`src/rtl/sio_uart_rx.sv`:
```
// sio_uart_rx: 8N1 LSB-first serial receiver with one-byte holding register,
// sticky framing/overrun flags and a CPU read strobe.
module sio_uart_rx #(
    parameter int CLKS_PER_BIT = 5208
) (
    input  logic       clk,
    input  logic       rst,
    input  logic       rxd,
    input  logic       rd,
    output logic [7:0] rx_data,
    output logic       rx_full,
    output logic       frame_err,
    output logic       overrun,
    output logic       busy
);
    typedef enum logic [1:0] {IDLE, START, DATA, STOP} state_t;

    localparam logic [15:0] HALF = 16'(CLKS_PER_BIT / 2 - 1);
    localparam logic [15:0] FULL = 16'(CLKS_PER_BIT - 1);

    state_t      state_q;
    logic        rxd_m_q, rxd_s_q, armed_q;
    logic [15:0] bit_cnt_q;
    logic [2:0]  idx_q;
    logic [7:0]  shreg_q, rx_data_q;
    logic        rx_full_q, frame_err_q, overrun_q;
    logic        bit_end, deliver;

    assign bit_end   = bit_cnt_q == FULL;
    assign deliver   = state_q == STOP && bit_end;
    assign rx_data   = rx_data_q;
    assign rx_full   = rx_full_q;
    assign frame_err = frame_err_q;
    assign overrun   = overrun_q;
    assign busy      = state_q != IDLE;

    always_ff @(posedge clk) begin
        if (rst) begin
            state_q     <= IDLE;
            rxd_m_q     <= 1'b1;
            rxd_s_q     <= 1'b1;
            armed_q     <= 1'b0;
            bit_cnt_q   <= 16'd0;
            idx_q       <= 3'd0;
            shreg_q     <= 8'h00;
            rx_data_q   <= 8'h00;
            rx_full_q   <= 1'b0;
            frame_err_q <= 1'b0;
            overrun_q   <= 1'b0;
        end else begin
            rxd_m_q   <= rxd;
            rxd_s_q   <= rxd_m_q;
            bit_cnt_q <= bit_cnt_q + 16'd1;
            case (state_q)
                // a new start edge is only accepted after the line has been seen high
                IDLE: begin
                    if (rxd_s_q) armed_q <= 1'b1;
                    else if (armed_q) begin
                        state_q   <= START;
                        bit_cnt_q <= 16'd0;
                    end
                end
                START: if (bit_cnt_q == HALF) begin
                    state_q   <= rxd_s_q ? IDLE : DATA;
                    bit_cnt_q <= 16'd0;
                    idx_q     <= 3'd0;
                end
                DATA: if (bit_end) begin
                    shreg_q   <= {rxd_s_q, shreg_q[7:1]};
                    idx_q     <= idx_q + 3'd1;
                    bit_cnt_q <= 16'd0;
                    if (idx_q == 3'd7) state_q <= STOP;
                end
                STOP: if (bit_end) begin
                    state_q   <= IDLE;
                    bit_cnt_q <= 16'd0;
                    armed_q   <= 1'b0;
                end
                default: state_q <= IDLE;
            endcase
            if (rd) begin
                rx_full_q   <= 1'b0;
                frame_err_q <= 1'b0;
                overrun_q   <= 1'b0;
            end
            // a read on the delivery clock frees the register for the new byte
            if (deliver) begin
                if (!rx_full_q || rd) begin
                    rx_data_q <= shreg_q;
                    rx_full_q <= 1'b1;
                end else overrun_q <= 1'b1;
                if (!rxd_s_q) frame_err_q <= 1'b1;
            end
        end
    end
endmodule

```
`config.mk`:
```
export PLATFORM = ihp-sg13g2
export DESIGN_NAME = sio_uart_rx
export DESIGN_NICKNAME = d
export VERILOG_FILES = /design/src/rtl/sio_uart_rx.sv
export SDC_FILE = /design/constraint.sdc
export NUM_CORES = 1
export LEC_CHECK = 0
export BUFFER_PORTS_ARGS = -buffer_cell sg13g2_buf_4
export CORE_UTILIZATION = 53
export CTS_CLUSTER_DIAMETER = 40
export DETAILED_ROUTE_END_ITERATION = 12
export HOLD_SLACK_MARGIN = 0.15
export PLACE_DENSITY = 0.77
export SETUP_SLACK_MARGIN = 0.1
export SYNTH_ARGS = -nofsm -noshare
export SYNTH_HDL_FRONTEND = slang
export SYNTH_SLANG_ARGS = --single-unit
```
`constraint.sdc`:
```
create_clock -name clk -period 1.45 [get_ports clk]
set_clock_uncertainty 0.2 [all_clocks]
set_input_delay 0.0725 -clock clk [delete_from_list [all_inputs] [get_ports clk]]
set_output_delay 0.0725 -clock clk [all_outputs]
set_load 0.1 [all_outputs]
```
==> results of run 1 <==
## area by class of cell
cell class                      count  area (sq um)
Sequential cell                    43          2120
Fill cell                         317          1970
Multi-Input combinational cell    147          1690
Timing Repair Buffer               62           731
Tie cell                           43           312
Clock buffer                        9           131
Inverter                            7          45.4
Clock inverter                      5          27.2
## path summary, 6_finish.rpt
| check | startpoint | to | slack (ns) | depth (start not counted) |
|---|---|---|---|---|
| worst max-delay path | bit_cnt_q[15] | shreg_q[2] | 0.03 | 7 |
| worst min-delay path | bit_cnt_q[0] | bit_cnt_q[1] | 0.15 | 2 |
| worst max register to register | bit_cnt_q[15] | shreg_q[2] | 0.03 | 7 |
| worst min register to register | bit_cnt_q[0] | bit_cnt_q[1] | 0.15 | 2 |
## cell usage after synthesis (2+ instances only)
cell	instances	area share
dfrbpq_1	43	0.55
nor2b_1	20	0.048
nor2_1	19	0.036
mux2_1	16	0.076
nand2b_1	12	0.029
nand4_1	11	0.031
nand2_1	10	0.019
nor3_1	9	0.021
xnor2_1	8	0.030
xor2_1	8	0.030
inv_1	7	0.010
nand3_1	6	0.014
o21ai_1	5	0.012
buf_1	4	0.0076
nor4_1	4	0.011
or2_1	3	0.0071
a22oi_1	2	0.0057
and2_1	2	0.0048
and3_1	2	0.0067
nor2_2	2	0.0057
nor4_2	2	0.011
## power breakdown
group          internal, W  total (W)  switching [W]
clock             0.000238   0.000503       0.000265
combinational    0.0000348  0.0000780      0.0000432
sequential         0.00161    0.00162     0.00000728
## worst max-delay path: stages (launching register included)
cell	delay [ns]
dfrbpq_1	0.18
or4_1	0.24
buf_2	0.10
nor2_2	0.06
nand4_1	0.13
buf_4	0.15
mux2_1	0.14
nor2b_1	0.09
## per-layer routing
layer   wire length (um)  track usage
Metal5                 0            0
Metal4                63            0
Metal3              2520       0.0950
Metal2              3580        0.174
## what timing repair did
action                                  in CTS  in global routing
hold buffers                                12                  0
pin swaps                                    5                 13
setup buffers                                7                  5
resized for setup                            5                 27
endpoints found under the hold margin       35                  0
endpoints found under the setup margin      25                 40
## through the flow
step	setup WS [ns]	cell area [sq um]	hold WS (ns)	setup TNS [ns]	cells
floorplan	0.105	4130	-0.0688	0	246
global placement	0.0325	4480	0.0183	0	278
detailed placement	-0.00535	4480	0.0203	-0.0118	278
CTS	0.0129	4910	0.152	0	311
global route	-0.0668	5060	0.162	-0.744	316
finish	0.0311	5060	0.148	0	316
## placed cells by master (no fill, tap or decap), drive strengths merged
cell type,n
inv,12
and3,2
nand3,6
dfrbpq,43
xnor2,8
buf,59
xor2,8
a22oi,2
nand2,10
a21oi,1
nor3,10
and4,1
mux2,16
and2,2
nor2b,20
o21ai,5
nand2b,12
nand4,11
a21o,1
dlygate4sd3,12
nor4,6
tiehi,43
or4,1
or2,3
or3,1
nor2,21
## state kept, by name, summed over array words and instances (netlist names)
name,flops
idx_q,3
rx_data,8
rxd_m_q,1
state_q,2
shreg_q,8
rx_full,1
rxd_s_q,1
frame_err,1
overrun,1
armed_q,1
bit_cnt_q,16
## kinds of logic after synthesis
| kind of cell | after synthesis | share of synthesized area |
|---|---|---|
| simple gates | 106 | 0.261 |
| flops | 43 | 0.553 |
| xor+xnor | 16 | 0.0610 |
| mux | 16 | 0.0762 |
| buf+inv | 13 | 0.0238 |
| compound gates | 9 | 0.0233 |
| other cells | 1 | 0.00190 |
==> metrics.md, run 1 <==
| Metric | Value |
|---|---|
| Synthesized area per cell | `18.7 sq um` |
| Detailed Route Iter0 Violations | `56` |
| Max cap viols | `0` |
| TritonCTS clock tree | `done` |
| Maximum vdd drop | `approximately 2.6 mV` |
| Root buffer cell | `buf_4` |
| Final period demand of the worst path | `1.42 ns` |
| Diode count | `0` |
| Max-slew violation count | `0` |
| Worst-Margin Slew | `0.191 ns` |
| Worst hold-check path type | `reg2reg` |
| Total GRT Usage | `0.0649` |
| Endpoints failing hold | `0` |
| Max-fanout violation count | `0` |
| Drt drc | `0` |
| Area Growth Syn to Fin | `32.8%` |
| Clk Latency, worst-skew pair | `0.23 ns` |
| Sequential share of the synthesized area | `0.553` |
| Initial Utilization | `0.542` |
| Final core utilization | `0.720` |
| Syn Inst Count | `around 200` |
| Layout cell share with drive strength beyond 1 | `0.206` |
| Max Fanout on Critical Path | `8` |
| Via count | `about 1600` |
| PwrDens | `between 400 and 500 nW/um^2` |
| PortBufs | `15` |
| Wire length per cell | `a little under 20 um` |
| WP data required | `between 1 and 1.5 ns` |
| Vias per std cell | `between 5 and 6` |
| Final net count | `between 300 and 400` |
| Final WL | `6170 um` |
| FMAX | `~700 MHz` |
| Sink Count | `43` |
| WP data arrival | `between 1 and 1.5 ns` |
| Total number of H-tree levels | `3` |
| RSZ-0062 raised after global routing | `true` |
| CTS Buf Count | `9` |
| Initial antenna violation count | `0` |
| Max Root-Sink Buffers | `2` |
| Mapped cell area | `~3800 sq um` |
| Largest net degree at the start of global routing | `9` |
| Gp weighted congestion | `about 0.46` |
| Io pins | `16` |
| Tap cells | `0` |
| DRT antenna net count | `0` |
| Relative slew slack | `0.924` |
| DP HPWL | `about 4400 um` |
| GRT Residual Overflow | `0` |
| Pre-antenna DRT Iters | `4` |
| Setup crit start kind | `flip-flop` |
| Global-route wire length before repair | `10100 um` |
| Leak pwr | `about 150 nW` |
| Synth cell types | `30` |
| Clk slew on worst S/H paths | `roughly 0.040 ns` |
| Final setup violating endpoints | `0` |
| Die W | `approximately 120 um` |
| Status | `finished clean` |
| Rows | `22` |
| FF+latch count, synth | `43` |
| Main flop type after synthesis | `dfrbpq_1` |
| Die Y | `approximately 120 um` |
| Die area | `approximately 14000 sq um` |
| Core area | `roughly 7000 sq um` |
| CP endpoint kind | `flip-flop` |
| Final total power | `~0.0022 W` |
| Final period util | `0.979` |
| Yosys Warn Count | `1` |
| Setup CP Type | `reg2reg` |
| Number of global-route vias before repair | `about 1700` |
Note: power is estimated with default switching activity, not from simulation.
==> inputs of run 2 (changes only) <==
--- a/config.mk
+++ b/config.mk
@@ -7,3 +7,3 @@
 export LEC_CHECK = 0
-export BUFFER_PORTS_ARGS = -buffer_cell sg13g2_buf_4
+export BUFFER_PORTS_ARGS = -buffer_cell sg13g2_buf_2
 export CORE_UTILIZATION = 53
--- a/constraint.sdc
+++ b/constraint.sdc
@@ -4,2 +4,2 @@
 set_output_delay 0.0725 -clock clk [all_outputs]
-set_load 0.1 [all_outputs]
+set_load 0.05 [all_outputs]
==> metrics.md, run 2 (synthesized netlist as in run 1, its figures left out) <==
| Metric | Value |
|---|---|
| Top cell by count, worst path | `buf_1` |
| Initial Utilization | `0.542` |
| Fillers | `330` |
| Maximum vdd drop | `~2.5 mV` |
| Status | `finished clean` |
| Final period util | `0.982` |
| Via count | `between 1500 and 2000` |
| Max Root-Sink Buffers | `2` |
| Max cap viols | `0` |
| Critical path buffers and inverters | `9` |
| Die W | `120 um` |
| Hold Path Stages | `2` |
| Worst hold slack | `0.165 ns` |
| WP data required | `~1.4 ns` |
| DP HPWL | `about 4400 um` |
| Area Growth Syn to Fin | `32.7%` |
| Vias per std cell | `5.11` |
| Largest register FFs | `16` |
| Clock power frac | `0.230` |
| Flop pwr share | `0.735` |
| Root buffer cell | `buf_4` |
| Critical Path Stages | `12` |
| Seq. cell area | `roughly 2100 sq um` |
| R2R Path Start | `bit_cnt_q[0]` |
| WP data arrival | `1.33 ns` |
| Gp weighted congestion | `0.456` |
| RSZ-0062 raised after global routing | `true` |
| Largest net degree at the start of global routing | `9` |
| Initial antenna violation count | `0` |
| Core area | `roughly 7000 sq um` |
| Multi-input gate area | `around 1700 sq um` |
| Diode count | `0` |
| Max-fanout violation count | `0` |
| Comb pwr share | `0.035` |
| Die Y | `120 um` |
| Final period demand of the worst path | `1.42 ns` |
| PortBufs | `15` |
| Total GRT Usage | `0.0647` |
| Setup crit start kind | `flip-flop` |
| Pre-antenna DRT Iters | `4` |
| Detailed Route Iter0 Violations | `108` |
| Leak pwr | `approximately 150 nW` |
| Final net count | `around 330` |
| Sw Share | `0.144` |
| Sw power | `about 0.00032 W` |
| Worst Reg-to-Reg Cells | `12` |
| Setup TNS | `0 ns` |
| Number of global-route vias before repair | `1742` |
| CTS Buf Count | `9` |
| Hold Path Origin | `bit_cnt_q[3]` |
| CP cell instances | `and3_2, buf_1, buf_1, buf_1, buf_1, buf_1, buf_1, buf_1, buf_1, buf_1, xnor2_1, nor3_1` |
| Most common cell after layout, fill and taps aside | `tiehi` |
| Die area | `between 10000 and 15000 sq um` |
| Layout cell share with drive strength beyond 1 | `0.204` |
| Final WL | `6420 um` |
| RR Endpoint | `bit_cnt_q[3]` |
| Rows | `22` |
| Sink Count | `between 40 and 50` |
| Worst hold-check path type | `reg2reg` |
| PwrDens | `about 430 nW/um^2` |
| Relative slew slack | `0.932` |
| Tap cells | `0` |
| CP startpoint | `bit_cnt_q[0]` |
| Most frequent cells in the layout | `tiehi (43), buf_1 (39), dfrbpq_1 (36)` |
| Final setup violating endpoints | `0` |
| Max Fanout on Critical Path | `3` |
| FMAX | `702 MHz` |
| Crit path to | `bit_cnt_q[3]` |
| Clk slew on worst S/H paths | `around 0.050 ns` |
| Int Power | `~0.0019 W` |
| TritonCTS clock tree | `done` |
| Max incr delay on CP | `0.19 ns` |
| Wire length per cell | `19.3 um` |
| Endpoints failing hold | `0` |
| Io pins | `16` |
| Crit-path leading delay family | `buffers and inverters` |
| DRT antenna net count | `0` |
| Total number of H-tree levels | `3` |
| CP endpoint kind | `flip-flop` |
| Slowest cell on the critical path | `dfrbpq_2` |
| Drt drc | `0` |
| Setup CP Type | `reg2reg` |
| Max-slew violation count | `0` |
| Biggest register | `bit_cnt_q` |
| Worst-Margin Slew | `~0.17 ns` |
| Clk Latency, worst-skew pair | `around 0.23 ns` |
| Global-route wire length before repair | `around 10000 um` |
| GRT Residual Overflow | `0` |
| Reg2Reg Setup Slack | `between 0.02 and 0.03 ns` |
[run 2: metrics by stage]
stage | worst slack (ns) | std cells | utilization | cell area [sq um] | power [W]
final | 0.0254 | 333 | 0.720 | 5050 | 0.00220
after global routing | -0.0700 | 333 | 0.720 | 5050 | 0.00227
after CTS | 0.0671 | 318 | 0.688 | 4830 | 0.00220
after detailed placement | -0.0367 | 283 | 0.629 | 4420 | 0.00169
after global placement | 0.0159 | 283 | 0.629 | 4420 | 0.00169
after floorplan | 0.102 | 246 | - | 4120 | 0.00167
[run 2: how the worst min path moves through the flow]
stage | to | slack [ns]
after floorplan | overrun | -0.07
after global placement | overrun | 0.02
after detailed placement | overrun | 0.02
after CTS | rx_full | 0.16
after global routing | bit_cnt_q[3] | 0.19
final | bit_cnt_q[3] | 0.16
[run 2: area by class of cell]
type	count	share of cell area
sequential	43	0.419
multi-input combinational	147	0.336
timing repair buffer	79	0.144
tie	43	0.0617
clock buffer	9	0.0258
inverter	7	0.00790
clock inverter	5	0.00538
[run 2: power groups by stage]
stage          logic (W)  registers (W)  clock network (W)
6_report       0.0000763        0.00162           0.000506
2_1_floorplan  0.0000373        0.00163                  0
3_3_place_gp   0.0000535        0.00163                  0
3_5_place_dp   0.0000546        0.00163                  0
5_1_grt        0.0000865        0.00161           0.000567
4_1_cts        0.0000680        0.00161           0.000517
[run 2: routing by layer]
| layer | up-vias | track usage | routed length, um |
|---|---|---|---|
| Metal2 | 732 | 0.166 | 3550 |
| Metal1 | 943 | - | - |
| Metal4 | 0 | 0 | 137 |
| Metal3 | 27 | 0.100 | 2740 |
| Metal5 | - | 0 | 0 |
[run 2: worst register-to-register path, stage delays in order (launching register included)]
cell	delay [ns]
dfrbpq_2	0.19
and3_2	0.16
buf_1	0.07
buf_1	0.06
buf_1	0.07
buf_1	0.07
buf_1	0.08
buf_1	0.07
buf_1	0.06
buf_1	0.06
buf_1	0.07
xnor2_1	0.06
nor3_1	0.07
[run 2: repair_timing]
| action | 4_1_cts | 5_1_grt |
|---|---|---|
| gates resized for setup | 6 | 27 |
| cloned | 0 | 0 |
| setup endpoints to repair | 22 | 41 |
| setup buffers | 11 | 15 |
| endpoints found under the hold margin | 43 | 0 |
| hold buffers | 10 | 0 |
| pin swaps | 7 | 20 |
==> inputs of run 3 (changes only) <==
- ABC_AREA: not set -> 1
- CAP_MARGIN: not set -> 20
- CORE_ASPECT_RATIO: not set -> 1.5
- CORE_UTILIZATION: 53 -> 52
- PLACE_DENSITY: 0.77 -> 0.76
==> metrics.md, run 3 <==
| Metric | Value |
|---|---|
| Maximum vdd drop | `roughly 4.0 mV` |
| Max-slew violation count | `0` |
| Clk Latency, worst-skew pair | `between 0.2 and 0.25 ns` |
| Max Root-Sink Buffers | `2` |
| WP data required | `1.35 ns` |
| Core area | `about 6600 sq um` |
| Vias per std cell | `5.49` |
| Die Y | `between 100 and 150 um` |
| Area share of the largest cell type after synthesis | `0.592` |
| Top cells by count, synth | `dfrbpq_1 (43), inv_1 (37), a21oi_1 (27)` |
| GRT Residual Overflow | `0` |
| Worst-Margin Slew | `between 0.15 and 0.2 ns` |
| Final critical-path setup slack | `-0.200 ns` |
| Non-filler cells, final | `394` |
| Synth cell types | `23` |
| Gp weighted congestion | `0.481` |
| Detailed Route Iter0 Violations | `~220` |
| Placed Instances | `roughly 330` |
| TritonCTS clock tree | `done` |
| Drt drc | `0` |
| Area Growth Syn to Fin | `55.3%` |
| PwrDens | `around 450 nW/um^2` |
| DRT antenna net count | `0` |
| Final WL | `between 8000 and 9000 um` |
| Leak pwr | `~110 nW` |
| Most common cell after layout, fill and taps aside | `buf_1` |
| Number of global-route vias before repair | `1970` |
| Global-route wire length before repair | `around 12000 um` |
| Io pins | `16` |
| Synthesized area per cell | `around 16 sq um` |
| Most frequent cells in the layout | `buf_1 (59), tiehi (43), dfrbpq_1 (36)` |
| Most common cell in the netlist | `dfrbpq_1` |
| Final total power | `~0.0025 W` |
| CP endpoint kind | `flip-flop` |
| Rows | `26` |
| Cell Area, Placed | `around 4400 sq um` |
| Syn Inst Count | `around 220` |
| Reg2Reg Setup Slack | `-0.20 ns` |
| Sink Count | `43` |
| Failing checks | `negative setup slack` |
| Yosys Warn Count | `1` |
| Sequential share of the synthesized area | `0.592` |
| Mapped cell area | `between 3000 and 4000 sq um` |
| Diode count | `0` |
| Worst hold-check path type | `reg2reg` |
| Setup crit start kind | `flip-flop` |
| Final setup violating endpoints | `24` |
| DP HPWL | `4770 um` |
| Design area | `about 5500 sq um` |
| Biggest register | `bit_cnt_q` |
| Main flop type after synthesis | `dfrbpq_1` |
| Max Fanout on Critical Path | `4` |
| PortBufs | `15` |
| Root buffer cell | `buf_4` |
| Worst slack at placement | `-0.100 ns` |
| Initial Utilization | `0.539` |
| Largest net degree at the start of global routing | `9` |
| Via count | `roughly 2200` |
| Relative slew slack | `0.928` |
| Total GRT Usage | `0.0797` |
| Hold Path Origin | `rx_data[7]` |
| Final core utilization | `0.837` |
| R2R Path Start | `bit_cnt_q[10]` |
| Die W | `103 um` |
| Setup CP Type | `reg2reg` |
| WP data arrival | `about 1.6 ns` |
| CTS Buf Count | `9` |
| Tap cells | `0` |
| Max-fanout violation count | `0` |
| Layout cell share with drive strength beyond 1 | `0.231` |
| Pre-antenna DRT Iters | `4` |
| RSZ-0062 raised after global routing | `true` |
| Initial antenna violation count | `0` |
| Endpoints failing hold | `0` |
| Status | `finished, violations left` |
| FMAX | `between 600 and 700 MHz` |
| Final net count | `roughly 400` |
| FF+latch count, synth | `43` |
| Wire length per cell | `between 20 and 25 um` |
| Clk slew on worst S/H paths | `0.05 ns` |
| Top cell type by total area after synthesis | `dfrbpq_1` |
| Final period util | `1.14` |
| Max cap viols | `0` |
| Largest register FFs | `16` |
| Final period demand of the worst path | `between 1.5 and 2 ns` |
| Synth area leaders | `dfrbpq_1 (59%), a21oi_1 (6.9%), inv_1 (5.7%)` |
| CP startpoint | `bit_cnt_q[10]` |
| Die area | `between 10000 and 15000 sq um` |
| Total number of H-tree levels | `3` |
==> run 3: repair_timing <==
action | 4_1_cts | 5_1_grt
endpoints found under the hold margin | 32 | 0
resized for setup | 15 | 40
pin swaps | 8 | 9
setup endpoints to repair | 32 | 38
hold buffers | 30 | 0
setup buffers | 10 | 13
==> run 3: layer usage <==
layer   up-vias  track usage  wire length (um)
Metal2      969        0.238              4770
Metal5        -            0                 0
Metal4        0       0.0161              1040
Metal3      134       0.0911              2690
Metal1     1060            -                 -
==> run 3: cells by family (layout without fill, tap and decap cells) <==
group,count (synthesis),count (layout),share of synthesized area
simple gates,81,81,0.199
compound gates,49,49,0.125
flops,43,43,0.592
buf+inv,41,174,0.0652
xor+xnor,4,4,0.0163
other cells,1,43,0.00204
==> run 3: where the power goes <==
group          total [W]  switching [W]  internal (W)
registers        0.00166      0.0000173       0.00164
clock network   0.000541       0.000287      0.000254
logic           0.000274       0.000176     0.0000973
total            0.00248       0.000481       0.00200
==> run 3: path summary, 6_finish.rpt <==
path | endpoint | depth (start not counted)
max reg2reg | rx_data[4] | 10
max | rx_data[4] | 10
min | rx_data[7] | 2
min reg2reg | rx_data[7] | 2
==> run 3: layout make-up <==
class,count,area [sq um]
sequential,43,2120
clock buffer,11,145
timing repair buffer,121,1340
multi-input combinational,134,1370
inverter,37,216
fill,223,1080
tie,43,312
clock inverter,5,27.2
==> run 3: metrics by stage <==
step	hold WS (ns)	TNS, ns
6_report	0.148	-2.27
4_1_cts	0.151	-0.423
3_3_place_gp	0.0359	-0.153
5_1_grt	0.172	-4.49
2_1_floorplan	-0.0748	-0.298
3_5_place_dp	0.0388	-0.849
==> run 3: worst max-delay path, stage by stage (launching register included) <==
cell	delay [ns]
dfrbpq_2	0.21
nand4_1	0.17
nor4_2	0.19
nand2_1	0.11
buf_1	0.10
nor2_2	0.08
inv_2	0.05
nor2b_2	0.13
buf_2	0.13
o21ai_1	0.08
a21oi_1	0.08
